## src/rtl/round_timer_ctrl.sv

```systemverilog
// Per-round countdown controller: gates the tick prescaler, times each round,
// takes player answers and keeps the score across a fixed number of rounds.
module round_timer_ctrl #(
  parameter int unsigned ROUND_TIME = 30,
  parameter int unsigned MAX_ROUNDS = 4,
  parameter int unsigned TIME_W     = 6,
  parameter int unsigned ROUND_W    = 3
) (
  input  logic               clk,
  input  logic               rst,
  input  logic               start,
  input  logic               pause_req,
  input  logic               tick,
  input  logic               answer_valid,
  input  logic               answer_correct,
  output logic               count_en,
  output logic [TIME_W-1:0]  time_left,
  output logic [ROUND_W-1:0] round_idx,
  output logic [ROUND_W:0]   score,
  output logic [2:0]         state,
  output logic               round_done,
  output logic               round_win,
  output logic               timeout,
  output logic               game_over
);

  localparam int unsigned SCORE_W = ROUND_W + 1;
  localparam logic [TIME_W-1:0]  LOAD_VAL   = TIME_W'(ROUND_TIME);
  localparam logic [ROUND_W-1:0] LAST_ROUND = ROUND_W'(MAX_ROUNDS - 1);
  localparam logic [TIME_W-1:0]  TIME_ONE   = TIME_W'(1);

  typedef enum logic [2:0] {
    ST_IDLE   = 3'd0,
    ST_LOAD   = 3'd1,
    ST_RUN    = 3'd2,
    ST_PAUSED = 3'd3,
    ST_RESULT = 3'd4,
    ST_DONE   = 3'd5
  } state_e;

  state_e               state_q,      state_d;
  logic                 count_en_q,   count_en_d;
  logic [TIME_W-1:0]    time_left_q,  time_left_d;
  logic [ROUND_W-1:0]   round_idx_q,  round_idx_d;
  logic [SCORE_W-1:0]   score_q,      score_d;
  logic                 round_done_q, round_done_d;
  logic                 round_win_q,  round_win_d;
  logic                 timeout_q,    timeout_d;
  logic                 game_over_q,  game_over_d;

  // State and output registers
  always_ff @(posedge clk) begin
    if (rst) begin
      state_q      <= ST_IDLE;
      count_en_q   <= 1'b0;
      time_left_q  <= '0;
      round_idx_q  <= '0;
      score_q      <= '0;
      round_done_q <= 1'b0;
      round_win_q  <= 1'b0;
      timeout_q    <= 1'b0;
      game_over_q  <= 1'b0;
    end else begin
      state_q      <= state_d;
      count_en_q   <= count_en_d;
      time_left_q  <= time_left_d;
      round_idx_q  <= round_idx_d;
      score_q      <= score_d;
      round_done_q <= round_done_d;
      round_win_q  <= round_win_d;
      timeout_q    <= timeout_d;
      game_over_q  <= game_over_d;
    end
  end

  // Next-state and next-output logic
  always_comb begin
    state_d      = state_q;
    time_left_d  = time_left_q;
    round_idx_d  = round_idx_q;
    score_d      = score_q;
    round_win_d  = round_win_q;
    round_done_d = 1'b0;
    timeout_d    = 1'b0;

    unique case (state_q)
      ST_IDLE: begin
        if (start) begin
          state_d     = ST_LOAD;
          score_d     = '0;
          round_idx_d = '0;
        end
      end

      ST_LOAD: begin
        time_left_d = LOAD_VAL;
        state_d     = ST_RUN;
      end

      // An answer beats a tick, and a tick beats a pause request
      ST_RUN: begin
        if (answer_valid) begin
          round_win_d = answer_correct;
          score_d     = score_q + SCORE_W'(answer_correct);
          state_d     = ST_RESULT;
        end else if (tick) begin
          if (time_left_q == TIME_ONE) begin
            time_left_d = '0;
            timeout_d   = 1'b1;
            round_win_d = 1'b0;
            state_d     = ST_RESULT;
          end else if (time_left_q > TIME_ONE) begin
            time_left_d = time_left_q - TIME_ONE;
          end
        end else if (pause_req) begin
          state_d = ST_PAUSED;
        end
      end

      ST_PAUSED: begin
        if (!pause_req) begin
          state_d = ST_RUN;
        end
      end

      ST_RESULT: begin
        round_done_d = 1'b1;
        if (round_idx_q == LAST_ROUND) begin
          state_d = ST_DONE;
        end else begin
          round_idx_d = round_idx_q + ROUND_W'(1);
          state_d     = ST_LOAD;
        end
      end

      ST_DONE: begin
        if (start) begin
          state_d     = ST_LOAD;
          score_d     = '0;
          round_idx_d = '0;
        end
      end

      default: begin
        state_d = ST_IDLE;
      end
    endcase

    // Registered from next state so these track the state register exactly
    count_en_d  = (state_d == ST_RUN);
    game_over_d = (state_d == ST_DONE);
  end

  assign state      = state_q;
  assign count_en   = count_en_q;
  assign time_left  = time_left_q;
  assign round_idx  = round_idx_q;
  assign score      = score_q;
  assign round_done = round_done_q;
  assign round_win  = round_win_q;
  assign timeout    = timeout_q;
  assign game_over  = game_over_q;

endmodule

```

## config.mk

```make
export PLATFORM = asap7
export DESIGN_NAME = round_timer_ctrl
export DESIGN_NICKNAME = d
export VERILOG_FILES = /design/src/rtl/round_timer_ctrl.sv
export SDC_FILE = /design/constraint.sdc
export NUM_CORES = 1
export LEC_CHECK = 0
export ABC_AREA = 1
export BUFFER_PORTS_ARGS = -buffer_cell BUFx2_ASAP7_75t_R
export CAP_MARGIN = 10
export CORE_MARGIN = 1
export CORE_UTILIZATION = 40
export CORNER = TC
export CTS_BUF_LIST = BUFx4_ASAP7_75t_R BUFx8_ASAP7_75t_R
export CTS_CLUSTER_SIZE = 25
export DETAILED_ROUTE_END_ITERATION = 10
export REMOVE_ABC_BUFFERS = 1
export SYNTH_ARGS = -nofsm -noshare
export SYNTH_HDL_FRONTEND = slang
export SYNTH_SLANG_ARGS = --single-unit
```

## constraint.sdc

```tcl
# times in ps, capacitances in fF
create_clock -name clk -period 350 [get_ports clk]
set_clock_uncertainty 10 [all_clocks]
set_input_delay 17.5 -clock clk [delete_from_list [all_inputs] [get_ports clk]]
set_output_delay 17.5 -clock clk [all_outputs]
set_load 1 [all_outputs]
```

## asap7_excerpts/config.mk

```make
# From asap7/config.mk (excerpt)
# The design's config.mk overrides what is set with ?=.
export DONT_USE_CELLS          = *x1p*_ASAP7* *xp*_ASAP7*
export DONT_USE_CELLS          += SDF* ICG*
export IO_PLACER_H             ?= M4
export IO_PLACER_V             ?= M5
export MIN_ROUTING_LAYER       ?= M2
export MIN_CLK_ROUTING_LAYER   ?= M4
export MAX_ROUTING_LAYER       ?= M7
```

## asap7_excerpts/tech.lef

```lef
# From asap7/lef/asap7_tech_1x_201209.lef (excerpt)
LAYER M1
  TYPE ROUTING ;
  DIRECTION VERTICAL ;
  PITCH 0.036 ;
  WIDTH 0.018 ;
END M1
LAYER M2
  TYPE ROUTING ;
  DIRECTION HORIZONTAL ;
  WIDTH 0.018 ;
  PITCH 0.045 0.036 ;
END M2
LAYER M3
  TYPE ROUTING ;
  DIRECTION VERTICAL ;
  PITCH 0.036 ;
  WIDTH 0.018 ;
END M3
LAYER M4
  TYPE ROUTING ;
  DIRECTION HORIZONTAL ;
  PITCH 0.048 ;
  WIDTH 0.024 ;
END M4
LAYER M5
  TYPE ROUTING ;
  DIRECTION VERTICAL ;
  PITCH 0.048 ;
  WIDTH 0.024 ;
END M5
LAYER M6
  TYPE ROUTING ;
  DIRECTION HORIZONTAL ;
  PITCH 0.064 ;
  WIDTH 0.032 ;
END M6
LAYER M7
  TYPE ROUTING ;
  DIRECTION VERTICAL ;
  PITCH 0.064 ;
  WIDTH 0.032 ;
  TYPE ROUTING ;
  DIRECTION VERTICAL ;
END M7
# From asap7/lef/asap7sc7p5t_28_R_1x_220121a.lef (excerpt)
SITE asap7sc7p5t
  CLASS CORE ;
  SIZE 0.054 BY 0.270 ;
END asap7sc7p5t
```

## asap7_excerpts/setRC.tcl

```tcl
# From asap7/setRC.tcl (excerpt)
# Resistance in kohm and capacitance in fF, per um of wire. Final timing uses extracted values instead.
set_layer_rc -layer M2 -resistance 4.62311E-02 -capacitance 1.84542E-01
set_layer_rc -layer M3 -resistance 3.63251E-02 -capacitance 1.53955E-01
set_layer_rc -layer M4 -resistance 2.03083E-02 -capacitance 1.89434E-01
set_layer_rc -layer M5 -resistance 1.93005E-02 -capacitance 1.71593E-01
set_layer_rc -layer M6 -resistance 1.18619E-02 -capacitance 1.76146E-01
set_layer_rc -layer M7 -resistance 1.25311E-02 -capacitance 1.47030E-01
set_wire_rc -signal -resistance 3.23151E-02 -capacitance 1.73323E-01
set_wire_rc -clock -resistance 5.13971E-02 -capacitance 1.44549E-01
```

## asap7_excerpts/cells.lib

```liberty
/* Parts of the Liberty data used for synthesis and timing (excerpt, values as in the source). It
   holds, for a selection of cell families, the type with the most total area after synthesis. It
   also covers part of the worst setup path after synthesis. Some of that path's arcs have their
   delay table, with only the index points near the path's slews and loads. Further tables are
   examples, with their first few index points only. Units and nominal conditions, the same in each
   file, are given once. Everything else is left out. */
/* asap7/lib/NLDM/asap7sc7p5t_AO_RVT_TT_nldm_211120.lib.gz */
library (asap7sc7p5t_AO_RVT_TT_nldm_211120) {
  delay_model : table_lookup;
  capacitive_load_unit (1,ff);
  leakage_power_unit : "1pW";
  time_unit : "1ps";
  voltage_unit : "1V";
  nom_temperature : 25;
  nom_voltage : 0.7;
  operating_conditions (PVT_0P7V_25C) {
    process : 1;
    temperature : 25;
    voltage : 0.7;
  }
  power_lut_template (power_template_7x7_x1) {
    variable_1 : input_transition_time;
    variable_2 : total_output_net_capacitance;
  }
  cell (AOI21x1_ASAP7_75t_R) {
    area : 0.11664;
    leakage_power () {
      value : 126.959;
    }
    pin (Y) {
      direction : output;
      function : "(!A1 * !B) + (!A2 * !B)";
      internal_power () {
        related_pin : "B";
        when : "(!A1 * !A2)";
        rise_power (power_template_7x7_x1) {
          index_1 ("5, 10");
          index_2 ("0.36, 0.72, 1.44");
          values ( \
            "0.253657, 0.257604, 0.26242", \
            "0.247912, 0.252821, 0.257262" \
          );
        }
      }
    }
    pin (A1) {
      direction : input;
      capacitance : 1.11252;
      rise_capacitance : 1.09883;
      fall_capacitance : 1.11252;
    }
    pin (A2) {
      direction : input;
      capacitance : 0.963289;
      rise_capacitance : 0.963289;
      fall_capacitance : 0.962465;
    }
    pin (B) {
      direction : input;
      capacitance : 1.13437;
      rise_capacitance : 1.13437;
      fall_capacitance : 1.1324;
    }
  }
}
/* asap7/lib/NLDM/asap7sc7p5t_INVBUF_RVT_TT_nldm_220122.lib.gz */
library (asap7sc7p5t_INVBUF_RVT_TT_nldm_211120) {
  lu_table_template (delay_template_7x7_x1) {
    variable_1 : input_net_transition;
    variable_2 : total_output_net_capacitance;
  }
  cell (INVx1_ASAP7_75t_R) {
    area : 0.04374;
    pin (Y) {
      direction : output;
      function : "!A";
      timing () {
        related_pin : "A";
        timing_sense : negative_unate;
        timing_type : combinational;
        cell_fall (delay_template_7x7_x1) {
          index_1 ("10, 20, 40");
          index_2 ("1.44, 2.88, 5.76");
          values ( \
            "10.1596, 14.8368, 24.1492", \
            "13.3743, 18.4017, 27.697", \
            "17.8226, 24.5832, 35.049" \
          );
        }
      }
    }
    pin (A) {
      direction : input;
      capacitance : 0.619928;
      rise_capacitance : 0.619928;
      fall_capacitance : 0.619647;
    }
  }
}
/* asap7/lib/NLDM/asap7sc7p5t_OA_RVT_TT_nldm_211120.lib.gz */
library (asap7sc7p5t_OA_RVT_TT_nldm_211120) {
  lu_table_template (delay_template_7x7_x1) {
    variable_1 : input_net_transition;
    variable_2 : total_output_net_capacitance;
  }
  cell (OAI21x1_ASAP7_75t_R) {
    area : 0.11664;
    leakage_power () {
      value : 140.085;
    }
    pin (Y) {
      direction : output;
      function : "(!A1 * !A2) + (!B)";
      timing () {
        related_pin : "A2";
        timing_sense : negative_unate;
        timing_type : combinational;
        cell_rise (delay_template_7x7_x1) {
          index_1 ("10, 20");
          index_2 ("2.88, 5.76, 11.52");
          values ( \
            "20.1832, 31.3675, 53.6559", \
            "22.8561, 34.0502, 56.3046" \
          );
        }
      }
    }
    pin (A1) {
      direction : input;
      capacitance : 1.1124;
      rise_capacitance : 1.1124;
      fall_capacitance : 1.09705;
    }
    pin (A2) {
      direction : input;
      capacitance : 0.952497;
      rise_capacitance : 0.952497;
      fall_capacitance : 0.952422;
    }
    pin (B) {
      direction : input;
      capacitance : 1.25069;
      rise_capacitance : 1.24855;
      fall_capacitance : 1.25069;
    }
  }
}
/* asap7/lib/NLDM/asap7sc7p5t_SEQ_RVT_TT_nldm_220123.lib */
library (asap7sc7p5t_SEQ_RVT_TT_nldm_220123) {
  power_lut_template (passive_power_template_7x1) {
    variable_1 : input_transition_time;
  }
  cell (DFFHQNx1_ASAP7_75t_R) {
    area : 0.2916;
    leakage_power () {
      value : 229.737;
    }
    pin (QN) {
      direction : output;
      function : "IQN";
    }
    pin (CLK) {
      direction : input;
      capacitance : 0.474736;
      rise_capacitance : 0.474467;
      fall_capacitance : 0.474736;
      internal_power () {
        when : "(!D * !QN)";
        fall_power (passive_power_template_7x1) {
          index_1 ("5, 10");
          values ( \
            "0.573837, 0.570405" \
          );
        }
      }
    }
    pin (D) {
      direction : input;
      capacitance : 0.558822;
      rise_capacitance : 0.558822;
      fall_capacitance : 0.555706;
    }
    ff (IQN,IQNN) {
      clocked_on : "CLK";
      next_state : "!D";
    }
  }
}
/* asap7/lib/NLDM/asap7sc7p5t_SIMPLE_RVT_TT_nldm_211120.lib.gz */
library (asap7sc7p5t_SIMPLE_RVT_TT_nldm_211120) {
  lu_table_template (delay_template_7x7_x1) {
    variable_1 : input_net_transition;
    variable_2 : total_output_net_capacitance;
  }
  cell (NAND2x1_ASAP7_75t_R) {
    area : 0.08748;
    pin (Y) {
      direction : output;
      function : "(!A) + (!B)";
      timing () {
        related_pin : "B";
        timing_sense : negative_unate;
        timing_type : combinational;
        cell_rise (delay_template_7x7_x1) {
          index_1 ("20, 40");
          index_2 ("1.44, 2.88, 5.76");
          values ( \
            "16.7799, 22.6515, 34.1504", \
            "22.5123, 29.8862, 41.8162" \
          );
        }
      }
    }
    pin (A) {
      direction : input;
      capacitance : 0.990183;
      rise_capacitance : 0.990183;
      fall_capacitance : 0.953971;
    }
    pin (B) {
      direction : input;
      capacitance : 0.990331;
      rise_capacitance : 0.988843;
      fall_capacitance : 0.990331;
    }
  }
  cell (NOR2x1_ASAP7_75t_R) {
    area : 0.08748;
    pin (Y) {
      direction : output;
      function : "(!A * !B)";
      timing () {
        related_pin : "B";
        timing_sense : negative_unate;
        timing_type : combinational;
        cell_fall (delay_template_7x7_x1) {
          index_1 ("20, 40, 80");
          index_2 ("0.72, 1.44, 2.88");
          values ( \
            "11.6821, 14.8341, 19.867", \
            "15.2783, 19.5744, 26.2043", \
            "20.1884, 25.9605, 35.1044" \
          );
        }
      }
    }
    pin (A) {
      direction : input;
      capacitance : 1.00136;
      rise_capacitance : 0.963743;
      fall_capacitance : 1.00136;
    }
    pin (B) {
      direction : input;
      capacitance : 1.01718;
      rise_capacitance : 1.01718;
      fall_capacitance : 1.01471;
    }
  }
}
```

* Use of the excerpt's cells after synthesis
** Instances and area
- DFFHQNx1 :: number 21, total area 6.124 um2
- AOI21x1 :: number 16, total area 1.866 um2
- OAI21x1 :: number 15, total area 1.750 um2
- NAND2x1 :: number 19, total area 1.662 um2
- INVx1 :: number 28, total area 1.225 um2
- NOR2x1 :: number 13, total area 1.137 um2
- types not in the excerpt (21) :: number 55, total area 6.561 um2
- all cells :: number 167, total area 20.325 um2

* Worst setup path after synthesis, arc by arc
Ideal clock, no wire load.
** Start of the path
- Kind :: register to register
- Launch clock arrival :: 0.0 ps
** Arc by arc
- DFFHQNx1 :: pins CLK -> QN, edge in and out rise -> fall, slew at the input 0.0 ps, fanout 5, output load 5.69 fF, arc delay 69.3 ps
- NAND2x2 :: pins B -> Y, edge in and out fall -> rise, slew at the input 52.7 ps, fanout 4, output load 3.68 fF, arc delay 27.6 ps
- NOR2x1 :: pins A -> Y, edge in and out rise -> fall, slew at the input 30.6 ps, fanout 2, output load 1.98 fF, arc delay 21.4 ps
- NAND2x1 :: pins B -> Y, edge in and out fall -> rise, slew at the input 23.2 ps, fanout 3, output load 2.27 fF, arc delay 21.2 ps
- INVx1 :: pins A -> Y, edge in and out rise -> fall, slew at the input 27.2 ps, fanout 2, output load 1.97 fF, arc delay 17.0 ps
- OAI21x1 :: pins A2 -> Y, edge in and out fall -> rise, slew at the input 19.3 ps, fanout 4, output load 3.93 fF, arc delay 26.8 ps
- NOR2x1 :: pins B -> Y, edge in and out rise -> fall, slew at the input 42.3 ps, fanout 1, output load 1.93 fF, arc delay 22.3 ps
- NOR2x2 :: pins A -> Y, edge in and out fall -> rise, slew at the input 23.9 ps, fanout 1, output load 0.56 fF, arc delay 11.9 ps
** At the end point
- Arrival time :: 217.5 ps
- Required time :: 319.5 ps
- Slack :: 102.1 ps

==> flow_metrics.tcl <==
set metrics [dict create \
    status "finished clean" \
    min_period_ps 272 \
    arrival_ps 303 \
    die_h_um 9.13 \
    worstMarginPinSlew_ps 100 \
    cp_data_required_time_ps 381 \
    wl_um 341 \
    synth_area_per_cell_sq_um 0.122 \
    row_count 26 \
    syn_area_sq_um 20.3 \
    grt_max_degree 15 \
    ys_types 27 \
    seq_area_frac_synth_pct 30.1 \
    drtIter0Drc 21 \
    yosysMostFrequentCell "INVx1" \
    min_path_type "input pin to flop" \
    dp_hpwl_um 285 \
    grt_pass1_vias 1319 \
    grt.overflow.total 0 \
    finalMaxSlewViolations 0 \
    grt_use_total_pct 5.34 \
    rsz0062_at_grt "no" \
    cp-end-kind "flop" \
    area_delta_synth_final_pct 18.9 \
    power.leakage_nw 20.7 \
    n_antenna_cell 0 \
    ys_warn_count 1 \
    drtPass1Iterations 2 \
    worstSetupPathType "flop to flop" \
    num_vias 1386 \
    die_area_sq_um 83.3 \
    placed_area_sq_um 23.4 \
    worstPathMaxFanout 6 \
    viasPerCell 5.52 \
    final_area_sq_um 24.2 \
    nNetsFinal 207 \
    grtUsagem3_pct 10.2 \
    clock_sinks 21 \
    grt_pass1_wl_um 580 \
    cts_buffers 3 \
    maxCapViolCount 0 \
    vdd_drop_max_mv 1.59 \
    cellPowerDensity_nw_per_um2 7680 \
    fin_setup_tns_ps 0 \
    io_pins 28 \
    use_m2_pct 11.6 \
    cts-root-buf "BUFx4" \
    h-tree-depth 1 \
    core_sq_um 49.7 \
    max_freq_mhz 3680 \
    slew_headroom_pct 68.7 \
    port_buffers 27 \
    grtUsagem4_pct 2.06 \
    path_clk_slew_ps 22 \
    synth_top_area_cell "DFFHQNx1" \
    gp_congestion 0.529 \
    pre_cts_slack_ps 74.5 \
    cts_tree "built" \
    fillers 277 \
    die_w_um 9.13 \
    hold_violations 0 \
    synth_area_leaders "DFFHQNx1, AOI21x1, OAI21x1" \
    setup_viol 0 \
    synth_top_area_share_pct 30.1 \
    cts_buffer_depth 2 \
    gr-max-usage-layer "M2" \
    initial_core_util_pct 40.9 \
    async_flop_share_pct 0 \
    drc 0 \
    period_share_pct 77.7 \
    drive_above_1_share_pct 32.2 \
    ys_top_cells_by_count "INVx1, DFFHQNx1, NAND2x1, AOI21x1, OAI21x1" \
    crit_path_start_kind "flop" \
    ys_ff_latch 21 \
    clock_latency_ps 53 \
    antenna_left 0 \
    fin_ws_ps 77.9 \
    syn_inst 167 \
    cts_setup_buffers 0 \
    synth_ff_type "DFFHQNx1" \
    routedWlPerCell_um 1.36 \
]
## worst paths after layout
path	startpoint	endpoint	cells after the start	slack (ps)
hold reg to reg	time_left[1]$_SDFFE_PP0P_	time_left[1]$_SDFFE_PP0P_	1	63
setup / recovery	state[0]$_SDFF_PP0_	time_left[4]$_SDFFE_PP0P_	7	78
hold / removal	answer_valid	state[2]$_SDFF_PP0_	4	4
setup reg to reg	state[0]$_SDFF_PP0_	time_left[4]$_SDFFE_PP0P_	7	78
## cells by family after synthesis
family	synth area share, %
AND/OR/NAND/NOR	33.4
AO/OA/AOI/OAI	24.2
buffers and inverters	9.90
flip-flops	30.1
XOR/XNOR	2.37
## per-stage QoR
step	std cells	utilization, %	hold slack (ps)	total power [mW]
after floorplan	163	-	2.21	0.134
after global placement	242	47.1	46.6	0.145
after detailed placement	242	47.1	46.6	0.146
after CTS	251	48.7	3.28	0.187
after global routing	251	48.7	4.62	0.192
final	251	48.7	3.65	0.186
## flip-flops by register name, summed over array words and instances (netlist names)
register,count
timeout,1
time_left,6
score,4
state,3
round_done,1
round_idx,3
round_win,1
game_over,1
count_en,1
## what timing repair did
item	in CTS	in global routing
hold buffers	5	0
hold endpoints to repair	11	0
gates resized for setup	0	0
## critical path, cell delays in order, from the launching register on
cell	delay, ps
DFFHQNx1	86
NAND2x2	37
NOR2x2	29
NAND2x2	28
INVx3	13
AOI21x1	26
OAI21x1	20
NOR2x2	12
## layer usage
layer  wire [um]  vias up
M7             0        -
M6             0        0
M5            15        0
M1             -      589
M3           163       53
M4            24       18
M2           137      726
## final cells by class
| type | count | area, sq um | share of cell area, % |
|---|---|---|---|
| multi-input combinational | 109 | 12.2 | 50.4 |
| sequential | 21 | 6.12 | 25.3 |
| timing repair buffer | 32 | 2.33 | 9.65 |
| inverter | 33 | 1.60 | 6.63 |
| tap | 52 | 1.52 | 6.27 |
| clock buffer | 4 | 0.408 | 1.69 |
## placed cells by master (no fill, tap or decap), drive strengths merged, types with 4 or more instances in the layout
| cell | synthesis | routed |
|---|---|---|
| AND3 | 8 | 8 |
| AO21 | 6 | 6 |
| AOI21 | 16 | 16 |
| BUF | 4 | 36 |
| DFFHQN | 21 | 21 |
| INV | 33 | 33 |
| NAND2 | 24 | 24 |
| NAND3 | 4 | 4 |
| NOR2 | 20 | 20 |
| OA21 | 4 | 4 |
| OAI21 | 15 | 15 |
## power breakdown
part           internal, mW  switching [mW]  total (mW)
logic                0.0206          0.0389      0.0595
registers            0.0768         0.00704      0.0838
clock network        0.0206          0.0217      0.0423
total                 0.118          0.0676       0.186
(Power assumes the default switching activity.)
